## config.mk

```make
export PLATFORM = asap7
export DESIGN_NAME = updown_counter_mod
export DESIGN_NICKNAME = d
export VERILOG_FILES = /design/src/rtl/updown_counter_mod.sv
export SDC_FILE = /design/constraint.sdc
export NUM_CORES = 1
export LEC_CHECK = 0
export ABC_AREA = 1
export BUFFER_PORTS_ARGS = -buffer_cell BUFx4_ASAP7_75t_R
export CAP_MARGIN = 20
export CORE_MARGIN = 1
export CORE_UTILIZATION = 49
export CORNER = TC
export CTS_CLUSTER_DIAMETER = 8
export DETAILED_ROUTE_END_ITERATION = 8
export PLACE_DENSITY = 0.77
export SLEW_MARGIN = 20
export SYNTH_ARGS = -nofsm -noshare
export SYNTH_HDL_FRONTEND = slang
export SYNTH_SLANG_ARGS = --single-unit
```

## constraint.sdc

```tcl
# times in ps, capacitances in fF
create_clock -name clk -period 290 [get_ports clk]
set_input_delay 43.5 -clock clk [delete_from_list [all_inputs] [get_ports clk]]
set_output_delay 43.5 -clock clk [all_outputs]
set_load 5 [all_outputs]
```

## src/rtl/updown_counter_mod.sv

```systemverilog
// updown_counter_mod: parametrised modulo up/down counter with clear, load, wrap pulses and boundary flags; define UDC_SAT_EN to add runtime-selectable saturation
module updown_counter_mod #(
  parameter int WIDTH = 8,
  parameter logic [WIDTH-1:0] MAX_VAL = {WIDTH{1'b1}},
  parameter int STEP_W = 4
) (
  input  logic              clk,
  input  logic              reset_n,
  input  logic              clear,
  input  logic              load,
  input  logic [WIDTH-1:0]  load_val,
  input  logic              up,
  input  logic              down,
  input  logic [STEP_W-1:0] step,
`ifdef UDC_SAT_EN
  input  logic              sat_mode,
  output logic              sat_flag,
`endif
  output logic [WIDTH-1:0]  count,
  output logic              wrap_up,
  output logic              wrap_down,
  output logic              at_max,
  output logic              at_min
);
  localparam logic [WIDTH:0] MX = {1'b0, MAX_VAL};
  localparam logic [WIDTH-1:0] MODL = MAX_VAL + {{(WIDTH-1){1'b0}}, 1'b1};
  logic [WIDTH:0] st, s, cur, sum;
  logic [WIDTH-1:0] sl, lv, up_n, dn_n, count_d;
  logic ovf, unf, inc, dec, sat, wu_d, wd_d;
`ifdef UDC_SAT_EN
  logic sat_set;
  assign sat = sat_mode;
  assign sat_set = ~clear & ~load & sat & ((inc & ovf) | (dec & unf));
`else
  assign sat = 1'b0;
`endif
  // next-state: comparisons done in WIDTH+1 bits, results reduced modulo MAX_VAL+1
  always_comb begin
    st = {{(WIDTH+1-STEP_W){1'b0}}, step};
    s = st > MX ? MX : st;
    sl = s[WIDTH-1:0];
    cur = {1'b0, count};
    sum = cur + s;
    ovf = sum > MX;
    unf = cur < s;
    inc = up & ~down & |s;
    dec = down & ~up & |s;
    lv = load_val > MAX_VAL ? MAX_VAL : load_val;
    up_n = count + sl - (ovf ? MODL : '0);
    dn_n = count - sl + (unf ? MODL : '0);
    count_d = clear ? '0 : load ? lv : inc ? ((ovf & sat) ? MAX_VAL : up_n) : dec ? ((unf & sat) ? '0 : dn_n) : count;
    wu_d = ~clear & ~load & inc & ovf & ~sat;
    wd_d = ~clear & ~load & dec & unf & ~sat;
  end
  // count and single-cycle wrap pulses
  always_ff @(posedge clk or negedge reset_n) begin
    if (!reset_n) begin
      count <= '0;
      wrap_up <= 1'b0;
      wrap_down <= 1'b0;
    end else begin
      count <= count_d;
      wrap_up <= wu_d;
      wrap_down <= wd_d;
    end
  end
`ifdef UDC_SAT_EN
  // sticky saturation indicator, cleared only by clear or reset
  always_ff @(posedge clk or negedge reset_n) begin
    if (!reset_n) sat_flag <= 1'b0;
    else if (clear) sat_flag <= 1'b0;
    else if (sat_set) sat_flag <= 1'b1;
  end
`endif
  assign at_max = count == MAX_VAL;
  assign at_min = count == '0;
endmodule

```

## asap7_excerpts/config.mk

```make
# Some lines of asap7/config.mk
# The design's config.mk overrides what is set with ?=.
export DONT_USE_CELLS          = *x1p*_ASAP7* *xp*_ASAP7*
export DONT_USE_CELLS          += SDF* ICG*
export IO_PLACER_H             ?= M4
export IO_PLACER_V             ?= M5
export PLACE_DENSITY ?= 0.60
export MIN_ROUTING_LAYER       ?= M2
export MIN_CLK_ROUTING_LAYER   ?= M4
export MAX_ROUTING_LAYER       ?= M7
```

## asap7_excerpts/tech.lef

```lef
# Some lines of asap7/lef/asap7_tech_1x_201209.lef
LAYER M1
  TYPE ROUTING ;
  DIRECTION VERTICAL ;
  PITCH 0.036 ;
  WIDTH 0.018 ;
END M1
LAYER M2
  TYPE ROUTING ;
  DIRECTION HORIZONTAL ;
  WIDTH 0.018 ;
  PITCH 0.045 0.036 ;
END M2
LAYER M3
  TYPE ROUTING ;
  DIRECTION VERTICAL ;
  PITCH 0.036 ;
  WIDTH 0.018 ;
END M3
LAYER M4
  TYPE ROUTING ;
  DIRECTION HORIZONTAL ;
  PITCH 0.048 ;
  WIDTH 0.024 ;
END M4
LAYER M5
  TYPE ROUTING ;
  DIRECTION VERTICAL ;
  PITCH 0.048 ;
  WIDTH 0.024 ;
END M5
LAYER M6
  TYPE ROUTING ;
  DIRECTION HORIZONTAL ;
  PITCH 0.064 ;
  WIDTH 0.032 ;
END M6
LAYER M7
  TYPE ROUTING ;
  DIRECTION VERTICAL ;
  PITCH 0.064 ;
  WIDTH 0.032 ;
  TYPE ROUTING ;
  DIRECTION VERTICAL ;
END M7
# Some lines of asap7/lef/asap7sc7p5t_28_R_1x_220121a.lef
SITE asap7sc7p5t
  CLASS CORE ;
  SIZE 0.054 BY 0.270 ;
END asap7sc7p5t
```

## asap7_excerpts/setRC.tcl

```tcl
# Some lines of asap7/setRC.tcl
# Resistance in kohm and capacitance in fF, per um of wire. Final timing uses extracted values instead.
set_layer_rc -layer M2 -resistance 4.62311E-02 -capacitance 1.84542E-01
set_layer_rc -layer M3 -resistance 3.63251E-02 -capacitance 1.53955E-01
set_layer_rc -layer M4 -resistance 2.03083E-02 -capacitance 1.89434E-01
set_layer_rc -layer M5 -resistance 1.93005E-02 -capacitance 1.71593E-01
set_layer_rc -layer M6 -resistance 1.18619E-02 -capacitance 1.76146E-01
set_layer_rc -layer M7 -resistance 1.25311E-02 -capacitance 1.47030E-01
set_wire_rc -signal -resistance 3.23151E-02 -capacitance 1.73323E-01
set_wire_rc -clock -resistance 5.13971E-02 -capacitance 1.44549E-01
```

## asap7_excerpts/cells.lib

```liberty
/* Excerpt of the cell library that the flow read, with its values unchanged. Cells: for some kinds
   of gate, the type with the most total area after synthesis. Some cells of the worst setup path
   after layout are included. Some of that path's arcs have their delay table, in full. All files
   have the units and conditions of the first. Everything else is left out. */
/* asap7/lib/NLDM/asap7sc7p5t_AO_RVT_TT_nldm_211120.lib.gz */
library (asap7sc7p5t_AO_RVT_TT_nldm_211120) {
  delay_model : table_lookup;
  capacitive_load_unit (1,ff);
  leakage_power_unit : "1pW";
  time_unit : "1ps";
  voltage_unit : "1V";
  nom_temperature : 25;
  nom_voltage : 0.7;
  operating_conditions (PVT_0P7V_25C) {
    process : 1;
    temperature : 25;
    voltage : 0.7;
  }
  cell (AO21x1_ASAP7_75t_R) {
    area : 0.08748;
    leakage_power () {
      value : 121.333;
    }
    pin (Y) {
      direction : output;
      function : "(A1 * A2) + (B)";
    }
    pin (A1) {
      direction : input;
      capacitance : 0.556025;
    }
    pin (A2) {
      direction : input;
      capacitance : 0.57002;
    }
    pin (B) {
      direction : input;
      capacitance : 0.570737;
    }
  }
}
/* asap7/lib/NLDM/asap7sc7p5t_INVBUF_RVT_TT_nldm_220122.lib.gz */
library (asap7sc7p5t_INVBUF_RVT_TT_nldm_211120) {
  lu_table_template (delay_template_7x7_x1) {
    variable_1 : input_net_transition;
    variable_2 : total_output_net_capacitance;
  }
  cell (INVx1_ASAP7_75t_R) {
    area : 0.04374;
    leakage_power () {
      value : 51.1588;
    }
    pin (Y) {
      direction : output;
      function : "!A";
    }
    pin (A) {
      direction : input;
      capacitance : 0.619928;
    }
  }
  cell (INVx2_ASAP7_75t_R) {
    area : 0.05832;
    pin (Y) {
      direction : output;
      function : "!A";
      timing () {
        related_pin : "A";
        timing_sense : negative_unate;
        timing_type : combinational;
        cell_rise (delay_template_7x7_x1) {
          index_1 ("5, 10, 20, 40, 80, 160, 320");
          index_2 ("1.44, 2.88, 5.76, 11.52, 23.04, 46.08, 92.16");
          values ( \
            "6.49347, 9.41474, 15.2047, 26.5584, 49.3146, 94.8683, 185.85", \
            "8.27935, 11.1874, 16.9408, 28.3718, 51.0889, 96.5722, 187.521", \
            "11.0707, 14.8192, 20.7805, 32.1129, 54.7735, 100.292, 191.147", \
            "14.8689, 20.0835, 27.8112, 39.6002, 62.1793, 107.58, 198.812", \
            "20.0249, 27.2426, 38.1003, 53.869, 77.4781, 122.866, 213.88", \
            "27.0267, 36.9854, 52.263, 74.0819, 105.708, 153.744, 243.782", \
            "36.7686, 50.5268, 71.2707, 101.886, 145.512, 209.626, 305.512" \
          );
        }
      }
    }
    pin (A) {
      direction : input;
      capacitance : 1.19281;
    }
  }
}
/* asap7/lib/NLDM/asap7sc7p5t_OA_RVT_TT_nldm_211120.lib.gz */
library (asap7sc7p5t_OA_RVT_TT_nldm_211120) {
  lu_table_template (delay_template_7x7_x1) {
    variable_1 : input_net_transition;
    variable_2 : total_output_net_capacitance;
  }
  cell (OA21x2_ASAP7_75t_R) {
    area : 0.10206;
    pin (Y) {
      direction : output;
      function : "(A1 * B) + (A2 * B)";
      timing () {
        related_pin : "A1";
        timing_sense : positive_unate;
        timing_type : combinational;
        cell_fall (delay_template_7x7_x1) {
          index_1 ("5, 10, 20, 40, 80, 160, 320");
          index_2 ("1.44, 2.88, 5.76, 11.52, 23.04, 46.08, 92.16");
          values ( \
            "23.8591, 27.3456, 33.0815, 43.1277, 62.1637, 99.7438, 174.61", \
            "25.1168, 28.5936, 34.3381, 44.4101, 63.4601, 101.034, 175.903", \
            "27.6404, 31.1131, 36.8611, 46.9376, 66.0017, 103.549, 178.44", \
            "32.2388, 35.7356, 41.5246, 51.5884, 70.4543, 108.009, 182.874", \
            "39.1001, 42.8197, 48.804, 59.0562, 78.017, 115.582, 190.418", \
            "49.133, 53.105, 59.41, 69.9982, 89.3092, 126.96, 201.885", \
            "63.2581, 67.6833, 74.4906, 85.5832, 104.962, 142.539, 217.486" \
          );
        }
      }
    }
    pin (A1) {
      direction : input;
      capacitance : 0.554684;
    }
    pin (A2) {
      direction : input;
      capacitance : 0.584891;
    }
    pin (B) {
      direction : input;
      capacitance : 0.572654;
    }
  }
  cell (OAI21x1_ASAP7_75t_R) {
    area : 0.11664;
    leakage_power () {
      value : 140.085;
    }
    pin (Y) {
      direction : output;
      function : "(!A1 * !A2) + (!B)";
    }
    pin (A1) {
      direction : input;
      capacitance : 1.1124;
    }
    pin (A2) {
      direction : input;
      capacitance : 0.952497;
    }
    pin (B) {
      direction : input;
      capacitance : 1.25069;
    }
  }
}
/* asap7/lib/NLDM/asap7sc7p5t_SEQ_RVT_TT_nldm_220123.lib */
library (asap7sc7p5t_SEQ_RVT_TT_nldm_220123) {
  cell (DFFASRHQNx1_ASAP7_75t_R) {
    area : 0.37908;
    leakage_power () {
      value : 288.555;
    }
    pin (QN) {
      direction : output;
      function : "IQN";
    }
    pin (CLK) {
      direction : input;
      capacitance : 0.462899;
    }
    pin (D) {
      direction : input;
      capacitance : 0.561679;
    }
    pin (RESETN) {
      direction : input;
      capacitance : 0.73979;
    }
    pin (SETN) {
      direction : input;
      capacitance : 1.07945;
    }
    ff (IQN,IQNN) {
      clear : "!SETN";
      clocked_on : "CLK";
      next_state : "!D";
      preset : "!RESETN";
    }
  }
}
/* asap7/lib/NLDM/asap7sc7p5t_SIMPLE_RVT_TT_nldm_211120.lib.gz */
library (asap7sc7p5t_SIMPLE_RVT_TT_nldm_211120) {
  lu_table_template (delay_template_7x7_x1) {
    variable_1 : input_net_transition;
    variable_2 : total_output_net_capacitance;
  }
  cell (NAND2x1_ASAP7_75t_R) {
    area : 0.08748;
    leakage_power () {
      value : 91.2355;
    }
    pin (Y) {
      direction : output;
      function : "(!A) + (!B)";
      timing () {
        related_pin : "A";
        timing_sense : negative_unate;
        timing_type : combinational;
        cell_rise (delay_template_7x7_x1) {
          index_1 ("5, 10, 20, 40, 80, 160, 320");
          index_2 ("0.72, 1.44, 2.88, 5.76, 11.52, 23.04, 46.08");
          values ( \
            "10.3771, 13.3413, 19.1228, 30.5845, 53.379, 98.8811, 189.833", \
            "12.0925, 15.154, 20.9162, 32.3863, 55.2153, 100.62, 191.583", \
            "15.7507, 18.7545, 24.5881, 36.0576, 58.8838, 104.254, 195.214", \
            "21.3315, 25.3203, 32.1452, 43.7216, 66.2966, 111.945, 202.613", \
            "29.1912, 34.8475, 43.9521, 58.3469, 81.6269, 126.7, 217.199", \
            "40.4332, 48.1528, 60.5689, 80.4883, 110.823, 157.212, 247.532", \
            "57.4361, 67.6185, 84.5849, 111.54, 153.242, 214.379, 309.309" \
          );
        }
      }
    }
    pin (A) {
      direction : input;
      capacitance : 0.990183;
    }
    pin (B) {
      direction : input;
      capacitance : 0.990331;
    }
  }
}
```

## The excerpt's cells in the synthesized netlist

Instances and area:

| library cell | count | area of all instances (µm²) |
|---|---|---|
| DFFASRHQNx1 | 10 | 3.791 |
| OAI21x1 | 14 | 1.633 |
| NAND2x1 | 17 | 1.487 |
| INVx1 | 25 | 1.094 |
| AO21x1 | 12 | 1.050 |
| OA21x2 | 4 | 0.408 |
| INVx2 | 2 | 0.117 |
| types not in the excerpt (20) | 60 | 7.159 |
| total | 144 | 16.738 |

## Cell delays on the worst setup path of the routed design

Loads are pin plus wire capacitance. Wire resistance can move a delay away from a plain table lookup.

| start of the path | value |
|---|---|
| kind | flip-flop to flip-flop |
| launch clock arrival | 40.9 ps |

Arc by arc:

| library cell | arc | transitions | input wire delay (ps) | input slew (ps) | load capacitance (fF) | cell delay (ps) |
|---|---|---|---|---|---|---|
| DFFASRHQNx1 | CLK -> QN | rise -> fall | 0.0 | 22.9 | 3.68 | 76.8 |
| INVx3 | A -> Y | fall -> rise | 0.2 | 44.5 | 2.77 | 17.3 |
| NAND2x2 | A -> Y | rise -> fall | 0.2 | 19.7 | 2.07 | 11.5 |
| INVx2 | A -> Y | fall -> rise | 0.1 | 12.0 | 2.66 | 11.3 |
| FAx1 | A -> CON | rise -> fall | 0.2 | 14.8 | 0.85 | 18.2 |
| INVx1 | A -> Y | fall -> rise | 0.1 | 26.3 | 2.17 | 20.1 |
| OAI21x1 | B -> Y | rise -> fall | 0.3 | 25.7 | 1.39 | 16.0 |
| NAND2x1 | A -> Y | fall -> rise | 0.2 | 17.6 | 2.13 | 20.6 |
| BUFx3 | A -> Y | rise -> rise | 0.2 | 26.5 | 2.72 | 24.2 |
| NAND2x2 | A -> Y | rise -> fall | 0.2 | 12.8 | 1.70 | 9.6 |
| AND3x1 | B -> Y | fall -> fall | 0.1 | 19.4 | 0.63 | 19.2 |
| OA21x2 | A1 -> Y | fall -> fall | 0.0 | 7.8 | 1.13 | 23.8 |
| OAI21x1 | A2 -> Y | fall -> rise | 0.1 | 10.1 | 0.65 | 11.4 |

| at the end point | value |
|---|---|
| data arrival time | 323.1 ps |
| required time | 314.3 ps |
| slack | -8.8 ps |

==> results.yml <==
floorplan:
  placementRows: 21
  num_io_pins: 30
  initial_utilization: 0.5109
  die_area_sq_um: 61.53
  core-area_sq_um: 32.76
  die_y_um: 7.844
  die-width_um: 7.844
power:
  irDropWorstVdd_v: 0.004822
  p_sw_w: 0.00007823
  p_leak_nw: 18.69
  combPwrFrac: 0.588
  p_seq_frac: 0.200
  internal_power_w: 0.0001022
  clkPwrFrac: 0.213
  p_sw_frac: 0.4335
  power.density_mw_per_mm2: 7701
routing:
  drt-pass1-iter-count: 2
  routedWlPerCell_um: 1.551
  post-route-drc-count: 0
  ant_nets: 0
  wl_m3_um: 204
  num_vias: 1448
  drtIter0Drc: 34
  topRoutingLayerUsed: "M5"
  dr_wl_m4_um: 37
  m2Wirelength_um: 126
  wirelength_um: 383
  via_per_inst: 5.862
setup_path:
  crit_slowest_cell: "DFFASRHQNx1"
  critPathMaxStageDelay_ps: 77
  crit_buf_inv: 4
  cp_max_fo: 3
  crit_path_cell_trace: "INVx3 > NAND2x2 > INVx2 > FAx1 > INVx1 > OAI21x1 > NAND2x1 > BUFx3 > NAND2x2 > AND3x1 > OA21x2 > OAI21x1"
  worstPathArrival_ps: 323
  path_delay_family: "flip-flops"
  start_kind: "flop"
  criticalPathCategory: "reg2reg"
  worst_ep_required_time_ps: 314
  endpoint_kind: "flop"
finish:
  fillers: 190
  final_nets: 227
  diodes: 0
  area_growth_pct: 39.98
  seq_area_sq_um: 3.791
  final_cell_mix: "BUFx4, BUFx3, INVx1"
  layout_commonest_cell: "BUFx4"
  layout-drive-gt1-share: 0.4000
  multiInputGateArea_sq_um: 10.99
  design_area_sq_um: 23.43
sta:
  hold_viol: 0
  maxSlewHeadroom: 0.7955
  fin_crit_sh: 1.030
  maxSlewViolCount: 0
  finalCriticalPeriod_ps: 298.8
  rsz0062_at_grt: "yes"
  clock.fmax_mhz: 3347
  hold_ws_ps: 14.21
  final-setup-viol-count: 4
  worstMarginPinSlew_ps: 65.45
  fin_skew_ps: 2.371
  layout_setup_ws_ps: -8.787
clock_network:
  cts_sinks: 10
  cts_buffers: 3
  cts_tree: "done"
  clk_pin_slew_worst_paths_ps: 23
  worstSkewPairLatency_ps: 41
  cts-htree-levels: 1
  cts_root_buf: "BUFx2"
  clk_path_buf_depth: 2
place:
  gp_congestion: 0.5029
  place_area_sq_um: 22.03
  pre_cts_ws_ps: -8.908
  hpwl_um: 297.6
  port_buffers: 29
synthesis:
  synthTopCellsByArea: "DFFASRHQNx1, OAI21x1, NAND2x1, INVx1, AO21x1"
  yosysWarnings: 1
  synthesis.area_sq_um: 16.74
  ys_types: 27
  postSynthAreaPerCell_sq_um: 0.1162
  synth_cells: 144
  ys_seq_elements: 10
  yosysSeqAreaShare: 0.2265
  synth_top_area_share: 0.2265
  yosysTopAreaCell: "DFFASRHQNx1"
status:
  violations: "negative setup slack"
  status: "finished with violations"
global_route:
  grt_pass1_wl_um: 621
  grt_pass1_vias: 1390
  grt_use_total: 0.08083
  grt_overflow: 0
  grt_max_degree: 11
worst_hold_path:
  hold_class: "in2async"
run:
  maxCapViolCount: 0
==> worst reg2reg max path, stage by stage, from the launching register on <==
cell and delay (ps):
DFFASRHQNx1 77, INVx3 18, NAND2x2 12, INVx2 11, FAx1 18, INVx1 20
OAI21x1 16, NAND2x1 21, BUFx3 24, NAND2x2 10, AND3x1 19, OA21x2 24
OAI21x1 12
==> final timing paths <==
kind                        startpoint   endpoint  slack, ps  cells past startpoint
hold / removal                 reset_n  wrap_down         14                      2
max in group asynchronous      reset_n   count[5]        262                      2
setup reg to reg              count[0]   count[4]         -9                     12
min in group clk           load_val[2]   count[2]         28                      3
hold reg to reg               count[6]   count[6]         85                      3
setup / recovery              count[0]   count[4]         -9                     12
==> power by group through the flow <==
stage | logic [W] | clock network [W] | registers (W)
finish | 0.000106 | 0.0000384 | 0.0000360
global route | 0.000110 | 0.0000396 | 0.0000362
CTS | 0.000102 | 0.0000383 | 0.0000363
detailed placement | 0.0000975 | 0 | 0.0000384
global placement | 0.0000965 | 0 | 0.0000382
floorplan | 0.0000734 | 0 | 0.0000370
==> logic make-up after synthesis <==
logic type	count (synthesis)	share of synthesized area
AND/OR/NAND/NOR	52	0.3153
AO/OA/AOI/OAI	42	0.2787
buffers and inverters	34	0.1211
flip-flops	10	0.2265
adder cells (fa/ha/maj)	3	0.03659
XOR/XNOR	2	0.01916
other	1	0.002613
==> sequential cells by signal (all words and copies together) (netlist names) <==
signal and cells:
count 8, wrap_down 1, wrap_up 1
==> Yosys cell counts <==
library cell and count:
AOI21x1 7, OA21x2 4, OAI22x1 2, AO21x1 12, INVx6 1, OR2x2 1, NAND3x1 4, AND2x2 3
FAx1 3, NAND2x2 3, TIEHIx1 1, BUFx6f 3, OAI21x1 14, AOI22x1 2, NAND2x1 17, AND3x1 5
BUFx4f 1, INVx2 2, AND5x1 2, NOR2x1 12, AOI211x1 1, DFFASRHQNx1 10, INVx1 25, XOR2x2 2
BUFx2 2, AND4x1 2, NOR2x2 3
==> per-layer routing <==
layer | vias up | GRT usage
M1 | 568 | -
M2 | 778 | 0.1685
M3 | 82 | 0.1734
M4 | 20 | 0.02500
M5 | 0 | 0.02738
M6 | 0 | 0
M7 | - | 0
==> final cells by class <==
| class | count | share of cell area |
|---|---|---|
| Clock buffer | 4 | 0.01680 |
| Tap cell | 42 | 0.05227 |
| Multi-Input combinational cell | 99 | 0.4692 |
| Inverter | 28 | 0.05974 |
| Sequential cell | 10 | 0.1618 |
| Timing Repair Buffer | 54 | 0.2215 |
| Tie cell | 10 | 0.01867 |
==> timing repair <==
item | 4_1_cts | 5_1_grt
pin swaps | 13 | 9
hold buffers | 1 | 0
resized for setup | 1 | 0
gates cloned | 0 | 0
setup endpoints to repair | 6 | 6
hold endpoints to repair | 10 | 0
setup buffers | 5 | 5
==> per-stage QoR <==
stage | cells | setup TNS [ps] | utilization | total power [W]
3_5_place_dp | 232 | -25.70 | 0.6725 | 0.0001359
3_3_place_gp | 232 | -7.371 | 0.6725 | 0.0001348
5_1_grt | 247 | -61.05 | 0.7152 | 0.0001856
2_1_floorplan | 153 | -34.24 | - | 0.0001104
6_report | 247 | -21.80 | 0.7152 | 0.0001804
4_1_cts | 242 | -12.15 | 0.7018 | 0.0001770
No activity file was read; power rests on OpenSTA's default activity.
